--- config.mk ---
export PLATFORM = ihp-sg13g2
export DESIGN_NAME = time_travel_sequencer
export DESIGN_NICKNAME = d
export VERILOG_FILES = /design/src/rtl/time_travel_sequencer.sv
export SDC_FILE = /design/constraint.sdc
export NUM_CORES = 1
export LEC_CHECK = 0
export BUFFER_PORTS_ARGS = -buffer_cell sg13g2_buf_4
export CAP_MARGIN = 20
export CORE_MARGIN = 22
export CORE_UTILIZATION = 35
export DETAILED_ROUTE_END_ITERATION = 12
export PLACE_DENSITY = 0.62
export RECOVER_POWER = 25
export SETUP_SLACK_MARGIN = 0.3
export SLEW_MARGIN = 10
export SYNTH_ARGS = -nofsm -noshare
export SYNTH_HDL_FRONTEND = slang
export SYNTH_SLANG_ARGS = --single-unit
--- constraint.sdc ---
create_clock -name clk -period 3.4 [get_ports clk]
set_clock_uncertainty 0.15 [all_clocks]
set_input_delay 0.51 -clock clk [delete_from_list [all_inputs] [get_ports clk]]
set_output_delay 0.51 -clock clk [all_outputs]
set_load 0.02 [all_outputs]
--- src/rtl/time_travel_sequencer.sv ---
// time_travel_sequencer
//   Accepts a signed target year over a valid/ready handshake. It latches the
//   signed difference and direction against the current-year register. It then
//   steps the current year toward the target by a programmable stride, one step
//   per cycle, and pulses done on arrival.
//
//   Optional feature macro: TT_BOUNDS_EN. When it is defined, a target outside
//   [MIN_YEAR, MAX_YEAR] is rejected with a one-cycle err pulse.
//
// Ports
//   clk        clock, all state changes on the rising edge
//   rst_n      synchronous active-low reset
//   req_valid  target request valid
//   req_ready  high only in IDLE
//   req_year   signed target year, sampled on accept
//   req_step   unsigned stride, sampled on accept; 0 acts as 1
//   abort      stop an in-progress travel (honoured in TRAVEL only)
//   cur_year   signed current year register
//   diff       signed target - cur_year at accept, W+1 bits
//   travel     {later, same, earlier}, one-hot
//   state_next {go, neg}
//   busy       high in CALC and TRAVEL
//   done       one-cycle pulse on arrival
//   err        one-cycle pulse on rejected target
module time_travel_sequencer #(
  parameter int unsigned W         = 12,
  parameter int          HOME_YEAR = 2019,
  parameter int unsigned SW        = 8,
  parameter int          MIN_YEAR  = 0,
  parameter int          MAX_YEAR  = 2047
) (
  input  logic                clk,
  input  logic                rst_n,
  input  logic                req_valid,
  output logic                req_ready,
  input  logic signed [W-1:0] req_year,
  input  logic        [SW-1:0] req_step,
  input  logic                abort,
  output logic signed [W-1:0] cur_year,
  output logic signed [W:0]   diff,
  output logic        [2:0]   travel,
  output logic        [1:0]   state_next,
  output logic                busy,
  output logic                done,
  output logic                err
);

  localparam logic signed [W-1:0] HomeYear = W'(HOME_YEAR);
  // Common width for comparing the remaining distance against the stride.
  localparam int unsigned CW = (W + 1 > SW) ? W + 1 : SW;

  typedef enum logic [1:0] {StIdle, StCalc, StTravel, StArrive} state_e;

  state_e              state_q;
  logic signed [W-1:0] tgt_q;
  logic       [SW-1:0] stp_q;
  logic signed [W-1:0] cur_year_q;
  logic signed [W:0]   diff_q;
  logic        [2:0]   travel_q;
  logic        [1:0]   state_next_q;
  logic                done_q;
  logic                err_q;

  // Difference in W+1 bits so that no pair of W-bit years can overflow.
  logic signed [W:0] tgt_x, cur_x, delta;
  logic        [W:0] rem;
  logic     [CW-1:0] rem_c, stp_c;
  logic              last_step;
  logic      [W-1:0] stride, cur_step;
  logic              same, earlier, later;
  logic              out_of_range;

  always_comb begin
    tgt_x     = {tgt_q[W-1], tgt_q};
    cur_x     = {cur_year_q[W-1], cur_year_q};
    delta     = tgt_x - cur_x;
    rem       = delta[W] ? $unsigned(-delta) : $unsigned(delta);
    rem_c     = CW'(rem);
    stp_c     = CW'(stp_q);
    // The final step is clipped to land exactly on the target.
    last_step = (rem_c <= stp_c);
    // Not a last step, so stride < rem < 2**W and the truncation is exact.
    stride    = stp_c[W-1:0];
    cur_step  = travel_q[2] ? ($unsigned(cur_year_q) + stride)
                            : ($unsigned(cur_year_q) - stride);
    earlier   = delta[W];
    same      = (delta == '0);
    later     = !earlier && !same;
  end

`ifdef TT_BOUNDS_EN
  localparam logic signed [W-1:0] MinYear = W'(MIN_YEAR);
  localparam logic signed [W-1:0] MaxYear = W'(MAX_YEAR);
  assign out_of_range = (tgt_q < MinYear) || (tgt_q > MaxYear);
`else
  // No bounds check in this build; every representable target is legal.
  assign out_of_range = 1'b0 && (MIN_YEAR <= MAX_YEAR);
`endif

  always_ff @(posedge clk) begin
    if (!rst_n) begin
      state_q      <= StIdle;
      tgt_q        <= '0;
      stp_q        <= '0;
      cur_year_q   <= HomeYear;
      diff_q       <= '0;
      travel_q     <= 3'b000;
      state_next_q <= 2'b00;
      done_q       <= 1'b0;
      err_q        <= 1'b0;
    end else begin
      done_q <= 1'b0;
      err_q  <= 1'b0;
      unique case (state_q)
        StIdle: begin
          if (req_valid) begin
            tgt_q   <= req_year;
            stp_q   <= (req_step == '0) ? SW'(1) : req_step;
            state_q <= StCalc;
          end
        end
        StCalc: begin
          if (out_of_range) begin
            err_q   <= 1'b1;
            state_q <= StIdle;
          end else begin
            diff_q       <= delta;
            travel_q     <= {later, same, earlier};
            state_next_q <= {!same, tgt_q[W-1]};
            if (same) begin
              done_q  <= 1'b1;
              state_q <= StArrive;
            end else begin
              state_q <= StTravel;
            end
          end
        end
        StTravel: begin
          // Arrival takes priority over a coincident abort.
          if (last_step) begin
            cur_year_q <= tgt_q;
            done_q     <= 1'b1;
            state_q    <= StArrive;
          end else begin
            cur_year_q <= cur_step;
            if (abort) state_q <= StIdle;
          end
        end
        StArrive: state_q <= StIdle;
        default:  state_q <= StIdle;
      endcase
    end
  end

  assign req_ready  = (state_q == StIdle);
  assign busy       = (state_q == StCalc) || (state_q == StTravel);
  assign cur_year   = cur_year_q;
  assign diff       = diff_q;
  assign travel     = travel_q;
  assign state_next = state_next_q;
  assign done       = done_q;
  assign err        = err_q;

endmodule

--- ihp-sg13g2_excerpts/config.mk ---
# Some lines of ihp-sg13g2/config.mk
# A value set with ?= is a default, which the design's own settings replace.
export DONT_USE_CELLS += \
sg13g2_lgcp_1 \
sg13g2_sighold \
sg13g2_slgcp_1 \
sg13g2_dfrbp_2
export IO_PLACER_V ?= Metal2
export IO_PLACER_H ?= Metal3
export CORE_MARGIN ?= 17.5
export PLACE_DENSITY ?= 0.65
export MIN_ROUTING_LAYER    ?= Metal2
export MAX_ROUTING_LAYER    ?= Metal5
--- ihp-sg13g2_excerpts/tech.lef ---
# Some lines of ihp-sg13g2/lef/sg13g2_tech.lef
LAYER Metal1
  TYPE ROUTING ;
  DIRECTION HORIZONTAL ;
  PITCH 0.42 ;
  WIDTH 0.16 ;
END Metal1
LAYER Metal2
  TYPE ROUTING ;
  DIRECTION VERTICAL ;
  PITCH 0.48 ;
  WIDTH 0.20 ;
END Metal2
LAYER Metal3
  TYPE ROUTING ;
  DIRECTION HORIZONTAL ;
  PITCH 0.42 ;
  WIDTH 0.20 ;
END Metal3
LAYER Metal4
  TYPE ROUTING ;
  DIRECTION VERTICAL ;
  PITCH 0.48 ;
  WIDTH 0.20 ;
END Metal4
LAYER Metal5
  TYPE ROUTING ;
  DIRECTION HORIZONTAL ;
  PITCH 0.42 ;
  WIDTH 0.20 ;
END Metal5
# Some lines of ihp-sg13g2/lef/sg13g2_stdcell.lef
SITE CoreSite
  CLASS CORE ;
  SIZE 0.48 BY 3.78 ;
END CoreSite
--- ihp-sg13g2_excerpts/setRC.tcl ---
# Some lines of ihp-sg13g2/setRC.tcl
# Resistance in kohm and capacitance in pF, per um of wire. Final timing uses extracted values instead.
set_layer_rc -layer Metal2 -resistance 2.53519E-03 -capacitance 1.69121E-04
set_layer_rc -layer Metal3 -resistance 1.54329E-03 -capacitance 1.82832E-04
set_layer_rc -layer Metal4 -resistance 6.31424E-04 -capacitance 1.66454E-04
set_layer_rc -layer Metal5 -resistance 6.84051E-04 -capacitance 8.57431E-05
set_wire_rc -signal -resistance 2.07259E-03 -capacitance 1.73072E-04
set_wire_rc -clock -resistance 2.48603E-03 -capacitance 1.44812E-04
--- ihp-sg13g2_excerpts/cells.lib ---
/* An excerpt, not the whole library; the values are those that the flow read. Cells: for some kinds
   of gate, the type with the most total area after synthesis (run 1). Some cells of the worst setup
   path after layout (run 1) are included. Some of that path's arcs have their delay table, with
   only the index points near the path's slews and loads. Of an arc's conditions, only those that
   set its delay on the path are kept. Everything else is left out. */
/* ihp-sg13g2/lib/sg13g2_stdcell_typ_1p20V_25C.lib */
library (sg13g2_stdcell_typ_1p20V_25C) {
  delay_model : table_lookup;
  capacitive_load_unit (1,pf);
  leakage_power_unit : "1pW";
  time_unit : "1ns";
  voltage_unit : "1V";
  nom_temperature : 25;
  nom_voltage : 1.2;
  operating_conditions (sg13g2_stdcell_typ_1p20V_25C) {
    process : 1;
    temperature : 25;
    voltage : 1.2;
  }
  lu_table_template (TIMING_DELAY_7x7ds1) {
    variable_1 : input_net_transition;
    variable_2 : total_output_net_capacitance;
  }
  cell (sg13g2_a21oi_1) {
    area : 9.072;
    cell_leakage_power : 114.477;
    pin (Y) {
      direction : "output";
      function : "!((A1*A2)+B1)";
    }
    pin (A1) {
      direction : "input";
      capacitance : 0.00301392;
      rise_capacitance : 0.00298592;
      fall_capacitance : 0.00304192;
    }
    pin (A2) {
      direction : "input";
      capacitance : 0.00304949;
      rise_capacitance : 0.00309582;
      fall_capacitance : 0.00300316;
    }
    pin (B1) {
      direction : "input";
      capacitance : 0.00287829;
      rise_capacitance : 0.0029488;
      fall_capacitance : 0.00280779;
    }
  }
  cell (sg13g2_a221oi_1) {
    area : 14.5152;
    pin (Y) {
      direction : "output";
      function : "!((A1*A2)+(B1*B2)+C1)";
      timing () {
        related_pin : "B1";
        timing_sense : negative_unate;
        timing_type : combinational;
        when : "(A1 * !A2 * B2 * !C1)";
        cell_rise (TIMING_DELAY_7x7ds1) {
          index_1 ("0.0186, 0.0966, 0.174");
          index_2 ("0.001, 0.0234, 0.039");
          values ( \
            "0.0954356, 0.296232, 0.433787", \
            "0.122105, 0.32595, 0.464102", \
            "0.141586, 0.351917, 0.490416" \
          );
        }
      }
    }
    pin (A1) {
      direction : "input";
      capacitance : 0.00296655;
      rise_capacitance : 0.00294125;
      fall_capacitance : 0.00299185;
    }
    pin (A2) {
      direction : "input";
      capacitance : 0.00300247;
      rise_capacitance : 0.00305076;
      fall_capacitance : 0.00295419;
    }
    pin (B1) {
      direction : "input";
      capacitance : 0.00292453;
      rise_capacitance : 0.00291621;
      fall_capacitance : 0.00293285;
    }
    pin (B2) {
      direction : "input";
      capacitance : 0.00302059;
      rise_capacitance : 0.00308525;
      fall_capacitance : 0.00295594;
    }
    pin (C1) {
      direction : "input";
      capacitance : 0.0028559;
      rise_capacitance : 0.00293337;
      fall_capacitance : 0.00277843;
    }
  }
  cell (sg13g2_buf_8) {
    area : 23.5872;
    pin (X) {
      direction : "output";
      function : "A";
      timing () {
        related_pin : "A";
        timing_sense : positive_unate;
        timing_type : combinational;
        cell_fall (TIMING_DELAY_7x7ds1) {
          index_1 ("0.174, 0.3294, 0.6408");
          index_2 ("0.001, 0.1872");
          values ( \
            "0.124937, 0.193854", \
            "0.160674, 0.234479", \
            "0.209615, 0.292884" \
          );
        }
      }
    }
    pin (A) {
      direction : "input";
      capacitance : 0.00856578;
      rise_capacitance : 0.00870885;
      fall_capacitance : 0.00842272;
    }
  }
  cell (sg13g2_dfrbpq_1) {
    area : 48.9888;
    cell_leakage_power : 510.516;
    pin (Q) {
      direction : "output";
      function : "IQ";
    }
    pin (CLK) {
      direction : "input";
      capacitance : 0.00276968;
      rise_capacitance : 0.00296935;
      fall_capacitance : 0.00253673;
    }
    pin (D) {
      direction : "input";
      capacitance : 0.00141962;
      rise_capacitance : 0.00140953;
      fall_capacitance : 0.00142972;
    }
    pin (RESET_B) {
      direction : "input";
      capacitance : 0.00508666;
      rise_capacitance : 0.00509659;
      fall_capacitance : 0.00507838;
    }
    ff (IQ,IQN) {
      clear : "RESET_B'";
      clocked_on : "CLK";
      next_state : "D";
    }
  }
  cell (sg13g2_nand2_1) {
    area : 7.2576;
    cell_leakage_power : 81.2456;
    pin (Y) {
      direction : "output";
      function : "!(A*B)";
    }
    pin (A) {
      direction : "input";
      capacitance : 0.00288593;
      rise_capacitance : 0.00292764;
      fall_capacitance : 0.00284422;
    }
    pin (B) {
      direction : "input";
      capacitance : 0.00297812;
      rise_capacitance : 0.00309603;
      fall_capacitance : 0.0028602;
    }
  }
  cell (sg13g2_nand2b_2) {
    area : 14.5152;
    pin (Y) {
      direction : "output";
      function : "!(!A_N*B)";
      timing () {
        related_pin : "B";
        timing_sense : negative_unate;
        timing_type : combinational;
        cell_fall (TIMING_DELAY_7x7ds1) {
          index_1 ("0.174, 0.3294");
          index_2 ("0.001, 0.0468, 0.078");
          values ( \
            "0.0602434, 0.206255, 0.277839", \
            "0.0761152, 0.262702, 0.346226" \
          );
        }
      }
    }
    pin (A_N) {
      direction : "input";
      capacitance : 0.00219968;
      rise_capacitance : 0.00223209;
      fall_capacitance : 0.00216728;
    }
    pin (B) {
      direction : "input";
      capacitance : 0.00561566;
      rise_capacitance : 0.00570838;
      fall_capacitance : 0.00552294;
    }
  }
  cell (sg13g2_nor2_1) {
    area : 7.2576;
    cell_leakage_power : 82.9235;
    pin (Y) {
      direction : "output";
      function : "!(A+B)";
    }
    pin (A) {
      direction : "input";
      capacitance : 0.00304068;
      rise_capacitance : 0.00301218;
      fall_capacitance : 0.00306918;
    }
    pin (B) {
      direction : "input";
      capacitance : 0.00291906;
      rise_capacitance : 0.00299277;
      fall_capacitance : 0.00284534;
    }
  }
  cell (sg13g2_nor3_2) {
    area : 16.3296;
    pin (Y) {
      direction : "output";
      function : "!(A+B+C)";
      timing () {
        related_pin : "A";
        timing_sense : negative_unate;
        timing_type : combinational;
        cell_fall (TIMING_DELAY_7x7ds1) {
          index_1 ("0.0966, 0.174, 0.3294");
          index_2 ("0.001, 0.0468");
          values ( \
            "0.0566135, 0.128272", \
            "0.0743555, 0.164919", \
            "0.0987933, 0.220839" \
          );
        }
      }
    }
    pin (A) {
      direction : "input";
      capacitance : 0.00575969;
      rise_capacitance : 0.00569391;
      fall_capacitance : 0.00582547;
    }
    pin (B) {
      direction : "input";
      capacitance : 0.0057518;
      rise_capacitance : 0.00575015;
      fall_capacitance : 0.00575344;
    }
    pin (C) {
      direction : "input";
      capacitance : 0.00557185;
      rise_capacitance : 0.00574315;
      fall_capacitance : 0.00540054;
    }
  }
  cell (sg13g2_or2_1) {
    area : 9.072;
    pin (X) {
      direction : "output";
      function : "(A+B)";
      timing () {
        related_pin : "A";
        timing_sense : positive_unate;
        timing_type : combinational;
        cell_rise (TIMING_DELAY_7x7ds1) {
          index_1 ("0.0186, 0.0966");
          index_2 ("0.001, 0.0234");
          values ( \
            "0.0563667, 0.122341", \
            "0.0935304, 0.160028" \
          );
        }
      }
    }
    pin (A) {
      direction : "input";
      capacitance : 0.00246875;
      rise_capacitance : 0.0024593;
      fall_capacitance : 0.00247819;
    }
    pin (B) {
      direction : "input";
      capacitance : 0.00229712;
      rise_capacitance : 0.00234896;
      fall_capacitance : 0.00224527;
    }
  }
  cell (sg13g2_xnor2_1) {
    area : 14.5152;
    cell_leakage_power : 194.767;
    pin (Y) {
      direction : "output";
      function : "!(A^B)";
    }
    pin (A) {
      direction : "input";
      capacitance : 0.00562179;
      rise_capacitance : 0.00565498;
      fall_capacitance : 0.0055886;
    }
    pin (B) {
      direction : "input";
      capacitance : 0.00508831;
      rise_capacitance : 0.00510961;
      fall_capacitance : 0.00506701;
    }
  }
}
# Cells and area after synthesis (run 1), for the excerpt's cell types
# synth_cells_by_type
lib_cell	count	area_um2
dfrbpq_1	52	2547.4
a21oi_1	73	662.3
nor2_1	68	493.5
nand2_1	60	435.5
xnor2_1	28	406.4
buf_8	9	212.3
a221oi_1	12	174.2
or2_1	12	108.9
nor3_2	4	65.3
nand2b_2	1	14.5
types not in the excerpt (29)	317	3298.3
all cells	636	8418.6

# Cell delays on the worst setup path of the routed design (run 1)
# Loads are pin plus wire capacitance. Wire resistance can move a delay away from a plain table lookup.
# layout_path_start
kind	register -> register
launch_clock_arrival_ns	0.1834
# layout_arcs
lib_cell	pins	edges	input_wire_delay_ns	in_slew_ns	load_cap_pF	arc_delay_ns
dfrbpq_1	CLK -> Q	rise -> rise	0.0000	0.0341	0.0443	0.2869
nand2b_2	B -> Y	rise -> fall	0.0007	0.1843	0.0215	0.1278
a221oi_1	B2 -> Y	fall -> rise	0.0001	0.1004	0.0039	0.1638
buf_2	A -> X	rise -> rise	0.0000	0.1206	0.0250	0.1383
or2_1	A -> X	rise -> rise	0.0004	0.0629	0.0204	0.1346
a21o_1	A1 -> X	rise -> rise	0.0003	0.0908	0.0243	0.1872
a21oi_1	A1 -> Y	rise -> fall	0.0001	0.1083	0.0173	0.1518
nor4_2	D -> Y	fall -> rise	0.0002	0.1255	0.0118	0.1602
o21ai_1	A2 -> Y	rise -> fall	0.0001	0.1644	0.0038	0.0890
a221oi_1	A1 -> Y	fall -> rise	0.0000	0.0500	0.0158	0.2516
nor3_2	A -> Y	rise -> fall	0.0003	0.2568	0.0094	0.1071
a221oi_1	B1 -> Y	fall -> rise	0.0001	0.0710	0.0106	0.2003
a21oi_2	A2 -> Y	rise -> fall	0.0001	0.2003	0.0530	0.2286
buf_8	A -> X	fall -> fall	0.0030	0.1799	0.0430	0.1416
or4_1	D -> X	fall -> fall	0.0006	0.0365	0.0033	0.1554
and3_1	B -> X	fall -> fall	0.0000	0.0427	0.0030	0.0822
# layout_capture
t_arrival_ns	2.7958
required_time_ns	3.3222
slack_ns	0.5264

==> run_results.csv, run 1 <==
group,metric,value,unit
logic_synthesis,synth_seq_cells,52,
sta,slew_headroom,0.865,
worst_setup_path,endpoint_kind,"flip-flop",
global_route,antenna_found_initial,0,
clock_tree,cts_tree,"done",
route,wl_metal3,9100,um
logic_synthesis,synth_top_flop_cell,"dfrbpq_1",
sta,fmax,348,MHz
flow_run,maxCapViolCount,0,
route,drt-pass1-iter-count,5,
route,drt_drc_violations_left,0,
floorplanning,taps,0,
route,drt_iter0_markers,255,
clock_tree,clock_path_buffers,2,
worst_setup_path,critPathMaxFanout,8,
global_route,grt_max_degree,9,
sta,final-hold-violation-count,0,
global_route,grt_pass1_wl,31500,um
finish,num_antenna_cells,0,
route,wl_metal2,10000,um
finish,register_area,0.00255,mm^2
floorplanning,io_pins,58,
pwr,vdd_drop_max,2.25,mV
floorplanning,coreArea,0.0234,mm^2
sta,period_minus_slack,2.87,ns
route,metal4_length,1180,um
clock_tree,root_buffer,"buf_8",
logic_synthesis,yosysMostFrequentCell,"a21oi_1",
logic_synthesis,yosys.area.top_type,"dfrbpq_1",
finish,fillCellCount,1548,
sta,tightest_slew,0.338,ns
global_route,track_usage,0.0690,
worst_setup_path,worstPathRequired,3.32,ns
finish,multi_input_area,0.00507,mm^2
global_route,grt_pass1_vias,4682,
sta,setup_tns,0,ns
pwr,p_leak,896,nW
clock_tree,clock_sink_count,52,
sta,setup_violations,0,
logic_synthesis,synth_commonest_cells,"73 x a21oi_1, 68 x nor2_1, 60 x nand2_1",
logic_synthesis,synthDistinctLibCells,39,
route,wl_per_cell,26.8,um
sta,holdWs,0.154,ns
floorplanning,start_util,0.360,
clock_tree,htree_levels,3,
sta,fin_crit_sh,0.845,
sta,rsz0062_at_grt,"no",
clock_tree,cts.reportedPaths.clkPinSlew,0.03,ns
logic_synthesis,synth-seq-area-share,0.303,
finish,drive_above_1_share,0.0951,
min_path,hold_path_class,"flip-flop to flip-flop",
worst_setup_path,arrival,2.80,ns
finish,nets,779,
clock_tree,cts_hold_buffers,0,
clock_tree,clk_latency,0.18,ns
logic_synthesis,syn_avg_cell_area,13.2,um^2
logic_synthesis,yosys_warnings,1,
global_route,grt-ovfl-total,0,
logic_synthesis,synthCells,636,
run_status,outcome,"finished, final reports clean",
pwr,powerDensity,207,mW/mm^2
logic_synthesis,synth_area,0.00842,mm^2
route,ant_nets,0,
placed_design,port_buffers,56,
placed_design,dp_hpwl,16800,um
worst_setup_path,crit_type,"flip-flop to flip-flop",
floorplanning,die_y,199,um
logic_synthesis,synth_top_area_frac,0.303,
sta,final_max_slew_viol_count,0,
route,vias,4808,
floorplanning,rows,40,
finish,syn2layout_area_growth,12.6,%
worst_setup_path,worst_setup_path_start_kind,"flip-flop",
logic_synthesis,synth_area_leaders,"dfrbpq_1 30%, a21oi_1 7.9%, nor2_1 5.9%, nand2_1 5.2%, xnor2_1 4.8%",
sta,drv_fanout,0,
route,viasPerCell,6.35,
placed_design,place_congestion,0.549,
floorplanning,die_w,199,um
clock_tree,cts_buffers,9,
floorplanning,dieArea,0.0396,mm^2
route,drt-total-wl,20300,um
-- per-stage QoR --
step,std cells,power [mW],utilization,instance area (um^2),worst slack [ns]
floorplan,687,1.43,-,8790,0.890
global placement,738,1.60,0.398,9310,0.343
detailed placement,738,1.61,0.398,9310,0.250
CTS,753,1.97,0.409,9560,0.350
global route,757,2.07,0.406,9480,0.315
finish,757,1.96,0.406,9480,0.526
-- placed cells by master, fill, tap and decap left out, types with 9 or more instances in the layout --
| cell type | synthesis | final |
|---|---|---|
| nor2b_1 | 14 | 14 |
| o21ai_1 | 31 | 31 |
| nor3_1 | 25 | 25 |
| buf_4 | 5 | 37 |
| nor4_1 | 13 | 13 |
| nand3_1 | 40 | 40 |
| or2_1 | 12 | 12 |
| or4_1 | 9 | 9 |
| and3_1 | 12 | 12 |
| a21o_1 | 10 | 9 |
| tiehi | 1 | 52 |
| nand2b_1 | 18 | 18 |
| nand4_1 | 16 | 16 |
| xnor2_1 | 28 | 28 |
| dfrbpq_1 | 52 | 52 |
| inv_1 | 24 | 28 |
| buf_8 | 9 | 10 |
| nand2_1 | 60 | 60 |
| a21oi_1 | 73 | 71 |
| buf_1 | 34 | 70 |
| nor2_1 | 68 | 67 |
| a221oi_1 | 12 | 12 |
-- final timing paths --
path	start	to	slack [ns]	cells after the start
worst max-delay path	cur_year[0]	cur_year[1]	0.53	15
worst min-delay path	diff[7]	diff[7]	0.15	2
worst max register to register	cur_year[0]	cur_year[1]	0.53	15
worst min register to register	diff[7]	diff[7]	0.15	2
-- worst max-delay path, stage by stage (launching register included) --
cell and delay [ns]:
dfrbpq_1 0.29, nand2b_2 0.13, a221oi_1 0.16, buf_2 0.14, or2_1 0.13, a21o_1 0.19
a21oi_1 0.15, nor4_2 0.16, o21ai_1 0.09, a221oi_1 0.25, nor3_2 0.11, a221oi_1 0.20
a21oi_2 0.23, buf_8 0.14, or4_1 0.16, and3_1 0.08
-- registers in the layout, summed over array words and instances (netlist names) --
name / flops
stp_q: 8
done: 1
cur_year: 12
state_q: 2
travel: 3
diff: 12
tgt_q: 12
state_next: 2
-- report_power, final --
| part | internal (mW) | total [mW] | switching [mW] |
|---|---|---|---|
| Combinational | 0.270 | 0.663 | 0.393 |
| Clock | 0.198 | 0.358 | 0.158 |
| Sequential | 0.889 | 0.944 | 0.0544 |
-- layer usage --
layer | up-vias | global-route usage | share of wire
Metal1 | 2442 | - | -
Metal5 | - | 0 | 0.00020
Metal2 | 2187 | 0.168 | 0.49
Metal3 | 177 | 0.110 | 0.45
Metal4 | 2 | 0.00497 | 0.058
-- what timing repair did --
action	4_1_cts	5_1_grt
endpoints found under the hold margin	0	0
pin swaps	1	5
setup endpoints to repair	12	12
setup buffers	2	4
resized for setup	0	5
-- final cells by class --
class | instances | share of cell area
multi-input cells | 502 | 0.534
flip-flops and latches | 52 | 0.269
repair buffers | 113 | 0.118
tie cells | 53 | 0.0406
clock buffers | 9 | 0.0224
inverters | 24 | 0.0138
clock inverters | 4 | 0.00230
-- cell families (layout without fill, tap and decap cells) --
| group | Yosys count | in the layout | share of synthesized area |
|---|---|---|---|
| other cells | 2 | 53 | 0.00172 |
| simple gates | 324 | 324 | 0.362 |
| compound gates | 134 | 134 | 0.159 |
| xor+xnor | 36 | 36 | 0.0621 |
| buf+inv | 80 | 150 | 0.0959 |
| mux | 8 | 8 | 0.0172 |
| flops | 52 | 52 | 0.303 |
Power figures use the tool's default switching activity.
==> run 2: changes to the inputs <==
--- a/config.mk
+++ b/config.mk
@@ -5,12 +5,13 @@
 export SDC_FILE = /design/constraint.sdc
 export NUM_CORES = 1
 export LEC_CHECK = 0
+export ABC_AREA = 1
 export BUFFER_PORTS_ARGS = -buffer_cell sg13g2_buf_4
 export CAP_MARGIN = 20
 export CORE_MARGIN = 22
 export CORE_UTILIZATION = 35
 export DETAILED_ROUTE_END_ITERATION = 12
-export PLACE_DENSITY = 0.62
+export PLACE_DENSITY = 0.63
 export RECOVER_POWER = 25
 export SETUP_SLACK_MARGIN = 0.3
 export SLEW_MARGIN = 10
==> constraint.sdc (replaced) <==
create_clock -name clk -period 2.65 [get_ports clk]
set_clock_uncertainty 0.15 [all_clocks]
set_input_delay 0.3975 -clock clk [delete_from_list [all_inputs] [get_ports clk]]
set_output_delay 0.3975 -clock clk [all_outputs]
set_load 0.02 [all_outputs]
==> run 2 against run 1 <==
  * Worst setup slack got worse by 0.45 ns
  * Critical endpoint is now cur_year[7]
  * Combinational power increased by 41%
  * Utilization increased by 3.9 points
  * Via count decreased by 26%
  * Area after synthesis decreased by 22%
  * Highest routed layer is now Metal4
  * Largest power group unchanged
  * Register-to-register slack got worse by 0.45 ns
  * Die area decreased by 18%
  * Final cell count decreased by 10%
  * Fmax increased by 12%
==> run_results.csv, run 2 <==
group,metric,value,unit
run_status,outcome,"finished, final reports clean",
finish,drive_above_1_share,0.174,
worst_setup_path,arrival,2.55,ns
worst_setup_path,cp_slowest_cell,"dfrbpq_2",
finish,num_antenna_cells,0,
clock_tree,clock_sink_count,52,
sta,slew_headroom,0.854,
logic_synthesis,synth_commonest_cells,"91 x nand2_1, 69 x a21oi_1, 66 x inv_1",
floorplanning,io_pins,58,
sta,drv_fanout,0,
worst_setup_path,critPathMostFrequentCell,"nor2_1",
floorplanning,die_y,181,um
sta,rsz0062_at_grt,"yes",
floorplanning,die_w,181,um
finish,stdcell_count,678,
sta,final_max_slew_viol_count,0,
min_path,hold_path_class,"input port to flip-flop",
sta,setup_tns,0,ns
logic_synthesis,synthDistinctLibCells,29,
floorplanning,rows,36,
floorplanning,dieArea,0.0327,mm^2
route,drt-pass1-iter-count,4,
placed_design,place_congestion,0.509,
clock_tree,cts_tree,"done",
route,drt_drc_violations_left,0,
placed_design,dpl.cell_count,638,
pwr,vdd_drop_max,3.56,mV
logic_synthesis,synth_area_leaders,"dfrbpq_1 39%, nand2_1 10%, a21oi_1 9.6%, xnor2_1 7.1%, o21ai_1 6.1%",
placed_design,dpl_cell_area,0.00781,mm^2
logic_synthesis,synth_seq_cells,52,
clock_tree,clk_latency,0.25,ns
worst_setup_path,endpoint_kind,"flip-flop",
sta,final-hold-violation-count,0,
logic_synthesis,synth-seq-area-share,0.389,
finish,final_core_util,0.445,
global_route,grt_pass1_vias,3624,
clock_tree,htree_levels,3,
route,ant_nets,0,
route,drt_iter0_markers,191,
sta,setup_violations,0,
worst_setup_path,worstPathRequired,2.62,ns
logic_synthesis,yosysMostFrequentCell,"nand2_1",
clock_tree,cts_buffers,9,
floorplanning,taps,0,
finish,layout_commonest_cell,"nand2_1",
logic_synthesis,yosys_warnings,1,
clock_tree,cts.reportedPaths.clkPinSlew,0.05,ns
logic_synthesis,synth_top_area_frac,0.389,
worst_setup_path,critPathMaxFanout,8,
route,viasPerCell,5.23,
pwr,p_leak,670,nW
worst_setup_path,cp_top_family,"simple AND/OR/NAND/NOR gates",
logic_synthesis,synth_top_flop_cell,"dfrbpq_1",
route,drt-total-wl,14000,um
finish,final_area,0.00826,mm^2
clock_tree,root_buffer,"buf_4",
global_route,grt-ovfl-total,0,
finish,nets,697,
placed_design,port_buffers,56,
global_route,track_usage,0.0574,
worst_setup_path,crit_buf_inv,6,
worst_setup_path,worst_setup_path_start_kind,"flip-flop",
floorplanning,coreArea,0.0186,mm^2
finish,layout_common_cells,"79 x nand2_1, 70 x inv_1, 66 x a21oi_1, 62 x buf_1, 52 x tiehi",
logic_synthesis,synthCells,518,
global_route,grt_pass1_wl,21800,um
logic_synthesis,yosys.area.top_type,"dfrbpq_1",
placed_design,dp_hpwl,11400,um
sta,period_minus_slack,2.57,ns
floorplanning,start_util,0.353,
worst_setup_path,crit_type,"flip-flop to flip-flop",
pwr,powerDensity,303,mW/mm^2
flow_run,maxCapViolCount,0,
worst_setup_path,slowest_delay,0.21,ns
sta,tightest_slew,0.367,ns
clock_tree,clock_path_buffers,2,
global_route,grt_max_degree,9,
route,vias,3548,
sta,fmax,389,MHz
global_route,antenna_found_initial,0,
logic_synthesis,syn_avg_cell_area,12.6,um^2
route,wl_per_cell,20.6,um
sta,fin_crit_sh,0.971,
clock_tree,cts_hold_buffers,0,
logic_synthesis,synth_area,0.00655,mm^2
pwr,total_power,2.50,mW
finish,syn2layout_area_growth,26.1,%
[run 2: layer usage]
metal / part of all wire / track usage / wire (um) / vias to the layer above
Metal3: 0.47 / 0.0970 / 6520 / 68
Metal4: 0.023 / 0 / 316 / 0
Metal2: 0.51 / 0.137 / 7160 / 1527
Metal1: - / - / - / 1953
Metal5: 0 / 0 / 0 / -
[run 2: through the flow]
| step | hold slack, ns | setup slack [ns] |
|---|---|---|
| after floorplan | 0.136 | 0.312 |
| after global placement | 0.155 | 0.0314 |
| after detailed placement | 0.162 | -0.0295 |
| after CTS | 0.145 | 0.135 |
| after global routing | 0.137 | -0.201 |
| final | 0.160 | 0.0760 |
[run 2: cells by family after synthesis]
logic type	share of synthesized area
buf+inv	0.0842
other cells	0.00222
compound gates	0.158
flops	0.389
simple gates	0.280
xor+xnor	0.0865
[run 2: what timing repair did]
action,4_1_cts,5_1_grt
gates resized for setup,29,14
setup endpoints to repair,15,18
gates cloned,0,0
setup buffers,19,5
pin swaps,13,6
[run 2: worst reg2reg max path, stage by stage (launching register included)]
cell and delay (ns):
dfrbpq_2 0.21, inv_4 0.03, nor2_2 0.06, o21ai_1 0.10, nand2_1 0.06, nand2_2 0.06, buf_1 0.07, buf_1 0.07
xor2_1 0.12, nor2_1 0.08, inv_1 0.07, nor2_1 0.07, inv_1 0.07, nor2_1 0.09, nand2_1 0.11, nand2b_2 0.15
nor2_2 0.10, nor2_1 0.09, nand2b_1 0.09, a21oi_1 0.07, nor2b_2 0.15, nand2_2 0.11, nor2_2 0.09, buf_8 0.10
nand2_1 0.06, nand3_1 0.04
[run 2: path summary, 6_finish.rpt]
path	startpoint	to	slack (ns)	cells after the start
max	cur_year[1]	cur_year[7]	0.08	25
min	req_year[4]	tgt_q[4]	0.16	3
max reg2reg	cur_year[1]	cur_year[7]	0.08	25
min reg2reg	state_next[1]	state_next[1]	0.16	2
[run 2: report_power, final]
| group | switching (mW) | internal [mW] |
|---|---|---|
| Sequential | 0.0613 | 1.18 |
| Combinational | 0.545 | 0.391 |
| Clock | 0.179 | 0.142 |
| Total | 0.785 | 1.72 |
[run 2: cell type report]
class,count,area (um^2)
Clock buffer,12,152
Clock inverter,4,21.8
Fill cell,1224,10300
Inverter,70,399
Multi-Input combinational cell,376,3540
Sequential cell,52,2550
Tie cell,53,385
Timing Repair Buffer,111,1200
==> run 3: changes to the inputs <==
--- a/config.mk
+++ b/config.mk
@@ -8,10 +8,12 @@
 export ABC_AREA = 1
 export BUFFER_PORTS_ARGS = -buffer_cell sg13g2_buf_4
 export CAP_MARGIN = 20
+export CELL_PAD_IN_SITES_DETAIL_PLACEMENT = 1
+export CELL_PAD_IN_SITES_GLOBAL_PLACEMENT = 1
 export CORE_MARGIN = 22
 export CORE_UTILIZATION = 35
 export DETAILED_ROUTE_END_ITERATION = 12
-export PLACE_DENSITY = 0.63
+export PLACE_DENSITY = 0.77
 export RECOVER_POWER = 25
 export SETUP_SLACK_MARGIN = 0.3
 export SLEW_MARGIN = 10
==> run 3 against run 2 <==
  * The run now ends with negative setup slack unresolved
  * Critical path depth increased by 7
  * Worst setup slack got worse by 0.13 ns
  * Clock-buffer cell count stayed put
  * Via count grew 4.9%
  * Fmax decreased by 4.9%
  * Critical path type unchanged
  * Largest power group unchanged
  * Largest cell class unchanged
  * Worst hold slack worse by 0.0039 ns
  * Sequential power about the same
==> run_results.csv, run 3 (same netlist as run 2, synthesis figures left out) <==
group,metric,value,unit
clock_tree,cts_buffers,9,
clock_tree,htree_levels,3,
worst_setup_path,cp_slowest_cell,"dfrbpq_2",
route,vias,3723,
clock_tree,clk_latency,0.25,ns
worst_setup_path,crit_buf_inv,5,
placed_design,place_congestion,0.502,
sta,fin_ws,-0.0562,ns
sta,rsz0062_at_grt,"yes",
floorplanning,die_w,181,um
sta,tightest_slew,0.365,ns
finish,layout_commonest_cell,"nand2_1",
worst_setup_path,slowest_delay,0.20,ns
global_route,grt_max_degree,9,
pwr,p_leak,594,nW
sta,fin_crit_sh,1.02,
floorplanning,die_y,181,um
pwr,internal-power,1.73,mW
sta,slew_headroom,0.855,
floorplanning,io_pins,58,
worst_setup_path,crit_type,"flip-flop to flip-flop",
sta,drv_fanout,0,
worst_setup_path,worst_setup_path_start_kind,"flip-flop",
placed_design,place_ws,-0.0861,ns
finish,layout_common_cells,"83 x nand2_1, 82 x buf_1, 69 x inv_1, 65 x a21oi_1",
floorplanning,coreArea,0.0186,mm^2
placed_design,port_buffers,56,
worst_setup_path,cp_top_family,"simple AND/OR/NAND/NOR gates",
sta,final-hold-violation-count,0,
flow_run,maxCapViolCount,0,
route,viasPerCell,5.32,
finish,nets,719,
finish,syn2layout_area_growth,28.2,%
clock_tree,cts.reportedPaths.clkPinSlew,0.06,ns
sta,period_minus_slack,2.71,ns
route,drt_iter0_markers,120,
floorplanning,dieArea,0.0327,mm^2
pwr,swShare,0.325,
sta,setup_violations,15,
global_route,track_usage,0.0672,
min_path,hold_path_class,"input port to flip-flop",
global_route,grt_pass1_wl,25600,um
pwr,vdd_drop_max,3.66,mV
worst_setup_path,arrival,2.69,ns
pwr,p_clk_frac,0.131,
route,drt_drc_violations_left,0,
finish,drive_above_1_share,0.166,
run_status,outcome,"finished with violations",
sta,final_max_slew_viol_count,0,
pwr,powerDensity,306,mW/mm^2
route,drt-pass1-iter-count,4,
global_route,grt-ovfl-total,0,
run_status,violations,"negative setup slack",
floorplanning,start_util,0.353,
global_route,antenna_found_initial,0,
floorplanning,rows,36,
worst_setup_path,critPathMaxFanout,5,
pwr,switchingPower,834,uW
clock_tree,clock_sink_count,52,
pwr,total_power,2.57,mW
global_route,grt_pass1_vias,3989,
sta,fmax,370,MHz
route,drt-total-wl,15900,um
finish,num_antenna_cells,0,
pwr,combPwrFrac,0.385,
placed_design,dp_hpwl,12500,um
clock_tree,clock_path_buffers,2,
floorplanning,taps,0,
worst_setup_path,critPathMostFrequentCell,"nand2_2",
route,wl_per_cell,22.7,um
route,ant_nets,0,
worst_setup_path,worstPathRequired,2.63,ns
pwr,pwr-share-seq,0.483,
clock_tree,root_buffer,"buf_4",
worst_setup_path,endpoint_kind,"flip-flop",
clock_tree,cts_tree,"done",
[run 3: worst paths after layout]
| path | start | to | slack, ns | cells past startpoint |
|---|---|---|---|---|
| hold / removal | req_year[4] | tgt_q[4] | 0.16 | 3 |
| setup reg to reg | cur_year[0] | cur_year[0] | -0.06 | 32 |
| hold reg to reg | state_next[1] | state_next[1] | 0.16 | 2 |
| setup / recovery | cur_year[0] | cur_year[0] | -0.06 | 32 |
[run 3: repair_timing]
action | 4_1_cts | 5_1_grt
hold buffers | 0 | 0
hold endpoints to repair | 0 | 0
pin swaps | 18 | 17
gates resized for setup | 22 | 15
setup buffers | 38 | 7
setup endpoints to repair | 15 | 19
[run 3: cell type report]
| class | instances | area [um^2] |
|---|---|---|
| Fill cell | 1434 | 10200 |
| Multi-Input combinational cell | 376 | 3530 |
| Sequential cell | 52 | 2550 |
| Timing Repair Buffer | 133 | 1360 |
| Inverter | 70 | 397 |
| Tie cell | 53 | 385 |
| Clock buffer | 12 | 152 |
| Clock inverter | 4 | 21.8 |
[run 3: worst reg2reg max path, delay by kind of cell (launching register included)]
kind            cells  stage delay [ns]
compound gates      1             0.14
buf+inv             5             0.37
simple gates       26             1.76
flops               1             0.20
[run 3: metrics by stage]
step                area (um^2)   util  setup TNS (ns)  hold slack (ns)  cells
floorplan                  6920      -               0            0.136    569
global placement           7820  0.422        -0.00182            0.157    639
global route               8400  0.453           -4.26            0.130    700
finish                     8400  0.453          -0.611            0.156    700
CTS                        8390  0.452               0            0.142    693
detailed placement         7820  0.422          -0.949            0.156    639
[run 3: routing by layer]
layer	wire length, um	track usage	vias to the layer above
Metal2	8620	0.169	1675
Metal5	0	0	-
Metal4	258	0.000685	0
Metal3	7040	0.106	49
Metal1	-	-	1999
[run 3: power groups by stage]
stage                     Clock [mW]  Combinational, mW  Sequential, mW
after floorplan                    0              0.609            1.27
after global placement             0              0.869            1.26
after detailed placement           0              0.897            1.26
after CTS                      0.346              0.973            1.25
after global routing           0.376               1.10            1.25
final                          0.337              0.990            1.24
